**src/rtl/wb_stage.sv**
```systemverilog
// RV32 writeback stage: registers the retiring instruction, selects the
// writeback value, holds the pipeline on pending loads, counts retirements.
module wb_stage #(
  parameter logic [6:0] RESET_OPCODE = 7'b0000000
) (
  input  logic        clk,
  input  logic        rst,
  input  logic        mem_valid,
  output logic        mem_ready,
  input  logic [6:0]  mem_opcode,
  input  logic [2:0]  mem_funct3,
  input  logic [4:0]  mem_rd,
  input  logic [31:0] mem_alu_result,
  input  logic [31:0] mem_pc_plus4,
  input  logic [31:0] dmem_rdata,
  input  logic        dmem_rvalid,
  output logic [6:0]  opcode_out,
  output logic [4:0]  rd_addr_out,
  output logic [31:0] rd_data_out,
  output logic        rf_we,
  output logic        stall_req,
  output logic [31:0] retire_count
);

  localparam logic [6:0] OP_LOAD   = 7'b0000011;
  localparam logic [6:0] OP_JAL    = 7'b1101111;
  localparam logic [6:0] OP_JALR   = 7'b1100111;
  localparam logic [6:0] OP_BRANCH = 7'b1100011;
  localparam logic [6:0] OP_STORE  = 7'b0100011;
  localparam logic [6:0] OP_FENCE  = 7'b0001111;
  localparam logic [6:0] OP_SYSTEM = 7'b1110011;

  typedef enum logic [1:0] {
    EMPTY,
    VALID,
    WAIT_LOAD
  } state_t;

  state_t      state_q, state_d;
  logic [6:0]  opcode_q, opcode_d;
  logic [4:0]  rd_addr_q, rd_addr_d;
  logic [31:0] rd_data_q, rd_data_d;
  logic        rf_we_q, rf_we_d;
  logic [31:0] retire_count_q, retire_count_d;
  logic [4:0]  ld_rd_q, ld_rd_d;
  logic [2:0]  ld_f3_q, ld_f3_d;
  logic [1:0]  ld_a_q, ld_a_d;

  logic        xfer;
  logic        op_writes;
  logic [7:0]  ld_byte;
  logic [15:0] ld_half;
  logic [31:0] ld_data;
  logic        ld_ok;

  assign mem_ready    = (state_q != WAIT_LOAD);
  assign stall_req    = (state_q == WAIT_LOAD);
  assign xfer         = mem_valid & mem_ready;
  assign opcode_out   = opcode_q;
  assign rd_addr_out  = rd_addr_q;
  assign rd_data_out  = rd_data_q;
  assign rf_we        = rf_we_q;
  assign retire_count = retire_count_q;

  assign op_writes = (mem_opcode != OP_BRANCH) &&
                     (mem_opcode != OP_STORE) &&
                     (mem_opcode != OP_FENCE) &&
                     (mem_opcode != OP_SYSTEM);

  always_comb begin
    ld_byte = dmem_rdata[8*ld_a_q +: 8];
    ld_half = ld_a_q[1] ? dmem_rdata[31:16] : dmem_rdata[15:0];
    ld_data = 32'd0;
    ld_ok   = 1'b1;
    unique case (ld_f3_q)
      3'b000:  ld_data = {{24{ld_byte[7]}}, ld_byte};
      3'b001:  ld_data = {{16{ld_half[15]}}, ld_half};
      3'b010:  ld_data = dmem_rdata;
      3'b100:  ld_data = {24'd0, ld_byte};
      3'b101:  ld_data = {16'd0, ld_half};
      default: ld_ok   = 1'b0;
    endcase
  end

  always_comb begin
    state_d        = state_q;
    opcode_d       = RESET_OPCODE;
    rd_addr_d      = 5'd0;
    rd_data_d      = 32'd0;
    rf_we_d        = 1'b0;
    ld_rd_d        = ld_rd_q;
    ld_f3_d        = ld_f3_q;
    ld_a_d         = ld_a_q;
    retire_count_d = retire_count_q + {31'd0, state_q == VALID};
    unique case (state_q)
      WAIT_LOAD: begin
        if (dmem_rvalid) begin
          state_d  = VALID;
          opcode_d = OP_LOAD;
          if (ld_ok && ld_rd_q != 5'd0) begin
            rf_we_d   = 1'b1;
            rd_addr_d = ld_rd_q;
            rd_data_d = ld_data;
          end
        end
      end
      default: begin
        if (!xfer) begin
          state_d = EMPTY;
        end else if (mem_opcode == OP_LOAD) begin
          state_d = WAIT_LOAD;
          ld_rd_d = mem_rd;
          ld_f3_d = mem_funct3;
          ld_a_d  = mem_alu_result[1:0];
        end else begin
          state_d  = VALID;
          opcode_d = mem_opcode;
          if (op_writes && mem_rd != 5'd0) begin
            rf_we_d   = 1'b1;
            rd_addr_d = mem_rd;
            rd_data_d = (mem_opcode == OP_JAL || mem_opcode == OP_JALR)
                        ? mem_pc_plus4 : mem_alu_result;
          end
        end
      end
    endcase
  end

  always_ff @(posedge clk) begin
    if (rst) begin
      state_q        <= EMPTY;
      opcode_q       <= RESET_OPCODE;
      rd_addr_q      <= 5'd0;
      rd_data_q      <= 32'd0;
      rf_we_q        <= 1'b0;
      retire_count_q <= 32'd0;
      ld_rd_q        <= 5'd0;
      ld_f3_q        <= 3'd0;
      ld_a_q         <= 2'd0;
    end else begin
      state_q        <= state_d;
      opcode_q       <= opcode_d;
      rd_addr_q      <= rd_addr_d;
      rd_data_q      <= rd_data_d;
      rf_we_q        <= rf_we_d;
      retire_count_q <= retire_count_d;
      ld_rd_q        <= ld_rd_d;
      ld_f3_q        <= ld_f3_d;
      ld_a_q         <= ld_a_d;
    end
  end

endmodule

```
**config.mk**
```make
export PLATFORM = asap7
export DESIGN_NAME = wb_stage
export DESIGN_NICKNAME = d
export VERILOG_FILES = /design/src/rtl/wb_stage.sv
export SDC_FILE = /design/constraint.sdc
export NUM_CORES = 1
export LEC_CHECK = 0
export ABC_AREA = 1
export ABC_CLOCK_PERIOD_IN_PS = 410
export BUFFER_PORTS_ARGS = -buffer_cell BUFx4_ASAP7_75t_R
export CORE_MARGIN = 3
export CORE_UTILIZATION = 55
export CORNER = TC
export CTS_BUF_LIST = BUFx2_ASAP7_75t_R BUFx4_ASAP7_75t_R BUFx8_ASAP7_75t_R
export DETAILED_ROUTE_END_ITERATION = 8
export GPL_TIMING_DRIVEN = 0
export HOLD_SLACK_MARGIN = 8.0
export PLACE_DENSITY = 0.89
export SYNTH_ARGS = -nofsm -noshare
export SYNTH_HDL_FRONTEND = slang
export SYNTH_SLANG_ARGS = --single-unit
export TNS_END_PERCENT = 10
```
**constraint.sdc**
```tcl
# times in ps, capacitances in fF
create_clock -name clk -period 410 [get_ports clk]
set_input_delay 41 -clock clk [delete_from_list [all_inputs] [get_ports clk]]
set_output_delay 41 -clock clk [all_outputs]
set_load 1 [all_outputs]
```
# After elaboration in Yosys (flattened, before gate mapping)
# Cells that the tools add are included.
classes:
  n_addsub: 1
  n_mul: 0
  div: 0
  order_cmp: 0
  eq_ne: 15
  shift: 1
  muxes: 30
  n_bitwise: 2
  reduce_logical: 11
op_table:
  columns: ["op", "n"]
  rows:
  - ["32-bit 2-to-1 mux", 7]
  - ["32-bit case mux with 5 select lines", 1]
  - ["32-bit by 1-bit adder with 32-bit output", 1]
  - ["32-bit by 6-bit variable part select with 8-bit output", 1]
  - ["5-bit 2-to-1 mux", 6]
  - ["7-bit 2-to-1 mux", 3]
  - ["16-bit 2-to-1 mux", 1]
  - ["7-bit equality test (second input constant)", 2]
  - ["7-bit inequality test (second input constant)", 2]
  - ["2-bit 2-to-1 mux", 5]
  - ["5-bit nonzero test", 2]
  - ["7-bit by 2-bit equality test with 1-bit output (second input constant)", 1]
  - ["1-bit 2-to-1 mux", 7]
  - ["7-bit by 4-bit inequality test with 1-bit output (second input constant)", 1]
  - ["7-bit by 6-bit inequality test with 1-bit output (second input constant)", 1]
  - ["3-bit equality test (second input constant)", 2]
  - ["1-bit logical AND", 5]
  - ["5-bit OR reduction", 1]
  - ["2-bit inequality test (second input constant)", 2]
  - ["3-bit by 1-bit equality test with 1-bit output (second input constant)", 1]
  - ["3-bit by 2-bit equality test with 1-bit output (second input constant)", 1]
  - ["3-bit zero test", 1]
  - ["3-bit AND reduction", 1]
  - ["2-bit by 1-bit equality test with 1-bit output (second input constant)", 1]
  - ["4 further kinds", 4]
word_totals:
  reg_bits: 89
  latchBits: 0
  ram_bits: 0
  mem_bits_ro: 0
  output_inout_bits: 79
  word_cells: 69
  n_memories: 0

# Logic depth before layout (Yosys ltp)
depth:
  ltp_word: 9
  depth_mapped: 10

# Worst setup path before layout
# No wires, ideal clock.
synth_timing:
  path_type: "register to register"
  from: "register ld_f3_q[1]"
  to: "register rd_data_q[28], in the netlist rd_data_out[28]"
  setup_time_ps: 21.5
  arrival_time_ps: 252.4
  required_time_ps: 388.5
  path_slack_ps: 136.1
  path_stages_with_launch: 10
  path_buffers: 2
  synth_period_minus_slack_ps: 273.9
  cell_sequence: "DFFHQNx1 INVx1 NOR2x1 INVx2 AO21x1 BUFx4f BUFx6f OAI22x1 OAI21x1 AOI21x1"
synth_via:
  elab_chain_cells: 7
synth_rtl:
  columns: ["element", "line", "source"]
  rows:
  - ["start, declared", "46", "logic [2:0] ld_f3_q, ld_f3_d;"]
  - ["start signal, assigned", "148", "ld_f3_q <= ld_f3_d;"]
  - ["3-bit equality test (tied with other cells)", "75", "unique case (ld_f3_q)"]
  - ["5-bit OR reduction (no line)", null, null]
  - ["1-bit 2-to-1 mux", "75", null]
  - ["1-bit logical AND", "100", "if (ld_ok && ld_rd_q != 5'd0) begin"]
  - ["32-bit 2-to-1 mux *", "100", null]
  - ["32-bit 2-to-1 mux *", "97", "if (dmem_rvalid) begin"]
  - ["32-bit 2-to-1 mux *", "95", "unique case (state_q)"]
  - ["end signal, assigned", "144", "rd_data_q <= rd_data_d;"]
  - ["end, declared", "42", "logic [31:0] rd_data_q, rd_data_d;"]
# Every way passes the cells marked *; elsewhere a longest branch is shown, timed or not.
# A chain may end at the register's enable or synchronous reset.

# Worst setup path after layout
layout_timing:
  from: "register ld_f3_q[1]"
  to: "register rd_data_q[16], in the netlist rd_data_out[16]"
# The elaborated chain is that of the path after synthesis.

==> summary.txt <==
Worst-Skew Late Latency: 67 ps
Initial core utilization: 56.8%
Final Max Slew Viols: 0
Yosys top cell area share: 27.7%
Post-synthesis simple-gate area fraction: 27.9%
TritonRoute pass-1 iters: 4
Number of synthesized register bits: 89
Ports: 194
Worst endpoint data arrival time: 353 ps
CTS tree: done
WL final: 2.65 mm
Post-Syn Area: 93.8 um2
Final setup fails: 0
Largest family of logic cells by synthesized area: compound AO/OA/AOI/OAI gates
Largest net degree at the start of global routing: 17
Critical path type: reg -> reg
Pleak: 110 nW
PostCTS Resize Cnt: 0
DR vias/cell: 6.82
Adder-cell share of the synthesized area: 0%
Share of layout cells above drive strength 1: 32.8%
Fmax: 3.32 GHz
CP max FO: 10
Core Rows: 47
Primary FF master, synth: DFFHQNx1
M2 Wirelength: 914 um
Sequential area share after synthesis: 27.7%
Slew HR: 75.3%
Layout area overhead: 26.7%
Gate Count Post-Synth: 808
Most frequent cells after synthesis: INVx1 (161), OAI21x1 (118), DFFHQNx1 (89)
Crit path launch type: register
Drt wl/cell: 2.35 um
Async SR Flop Fraction: 0%
Die X: 19.1 um
I/O Buffers: 192
Placed cell areas: 116 um2
Unique cell type count in the Yosys netlist: 32
M4 routed WL: 397 um
Hold Fails Final Rpt: 0
Status: complete, no violations
Total core area: 165 um2
Postcts setup bufs: 0
Final cell utilization of the core: 72.0%
RSZ-0062 raised after global routing: false
DR iter-0 viols: 128
Worst Skew: 5.13 ps
Total grt overflow: 0
DPL Wire Length: 2.25 mm
Worst-path clk slew: 29 ps
Routability congestion estimate from global placement: 0.571
Setup crit end kind: register
Vias in the first global route: 7054
Synth Net Count: 923
M3 wire length: 1.17 mm
CTS Buf Count: 9
Diode count: 0
Peak supply drop: 1.91 mV
Clock period minus worst slack: 301 ps
Pwr Density: 4470 nW/um2
Syn Area/Cell: 0.116 um2
Die area: 363 um2
Chip height: 19.1 um
Critical Path RT: 461 ps
Root Buffer: BUFx4
DRC errors left: 0
Compound-gate portion of the synthesized area: 31.5%
Post-route cell area: 119 um2
Hold Crit Class: in -> reg
Vias: 7676
CTS H-tree lvls: 3
Slack of the critical path: 109 ps
Final setup TNS: 0 ps
Post-route antenna net violation count: 0
Clk buf depth: 2
First-pass GRT wire length: 3.95 mm
CTS hold repair buffers: 16
MaxCap Viol Count: 0
Synth top area cells: DFFHQNx1 (28%), OAI21x1 (15%), NAND3x1 (8.5%), AOI21x1 (7.7%), INVx1 (7.5%)
Crit share post-route: 73.5%
Least-Margin Pin Slew: 79.1 ps
Nets: 1142
Synth warnings: 1
Synth area leader: DFFHQNx1
Clock sink count: 89
Most common cell in the netlist: INVx1
GRT Resource Usage Total: 8.64%
Post-synthesis xor/xnor area fraction: 0.513%
Place WS: 115 ps
## critical path, stage by stage (launching register included)
cell and delay [ps]:
DFFHQNx1 71, INVx1 27, NOR2x1 27, INVx2 29
AO21x1 30, BUFx4f 26, BUFx6f 28, OAI22x1 15
OAI21x1 15, AOI21x1 14
## routing by layer
metal	share of wire (%)	global-route usage (%)
M2	34	17.9
M3	44	16.1
M4	15	4.53
M5	6.6	3.71
M6	0	0
M7	0	0
## stage by stage
stage               instances  power [W]  hold WS (ps)
global placement         1094   0.000390          55.2
floorplan                 808   0.000339          48.1
CTS                      1126   0.000532          10.3
detailed placement       1094   0.000391          55.7
finish                   1126   0.000531          11.8
global route             1126   0.000544          9.64
## cells in the final DEF, fill, tap and decap left out, types with 13 or more instances in the layout
cell type    n
AOI21x1     62
INVx1      161
NAND3x1     50
BUFx3       15
BUFx2       41
AND3x1      22
BUFx4      201
NAND2x1     40
NOR2x1      66
AO21x1      36
OAI22x1     22
OAI21x1    118
DFFHQNx1    89
OA21x2      13
AND2x2      33
## sequential cells by signal, indices dropped and copies added (netlist names)
register	cells
rf_we	1
retire_count	32
rd_addr_out	5
state_q	2
opcode_out	7
rd_data_out	32
ld_f3_q	3
ld_rd_q	5
ld_a_q	2
## cell type report
cell class              instances  area, um2
plain buffers                  46       4.21
clock buffers                   9      0.919
clock inverters                 7      0.656
fillers                       836       46.3
inverters                     168       7.49
multi-input cells             505       56.1
flip-flops and latches         89       26.0
well taps                      94       2.74
repair buffers                208       20.8
## power breakdown
group	internal, W	leakage (nW)	switching [W]
Sequential	0.000262	19.7	0.00000228
Clock	0.0000492	1.87	0.000100
Combinational	0.0000605	88.0	0.0000578
Total	0.000371	110	0.000160
## logic make-up after synthesis
kind of cell	count (synthesis)
AOI/OAI and AO/OA	257
xor gates and xnor gates	3
buffers and inverters	214
DFF	89
and+or+nand+nor	245
## final timing paths
path | start | end | slack (ps) | cells after the start
max | ld_f3_q[1] | rd_data_out[16] | 109 | 9
min reg2reg | ld_rd_q[3] | ld_rd_q[3] | 55 | 1
max reg2reg | ld_f3_q[1] | rd_data_out[16] | 109 | 9
min | dmem_rvalid | state_q[1] | 12 | 3
No activity file was read; power rests on OpenSTA's default activity.
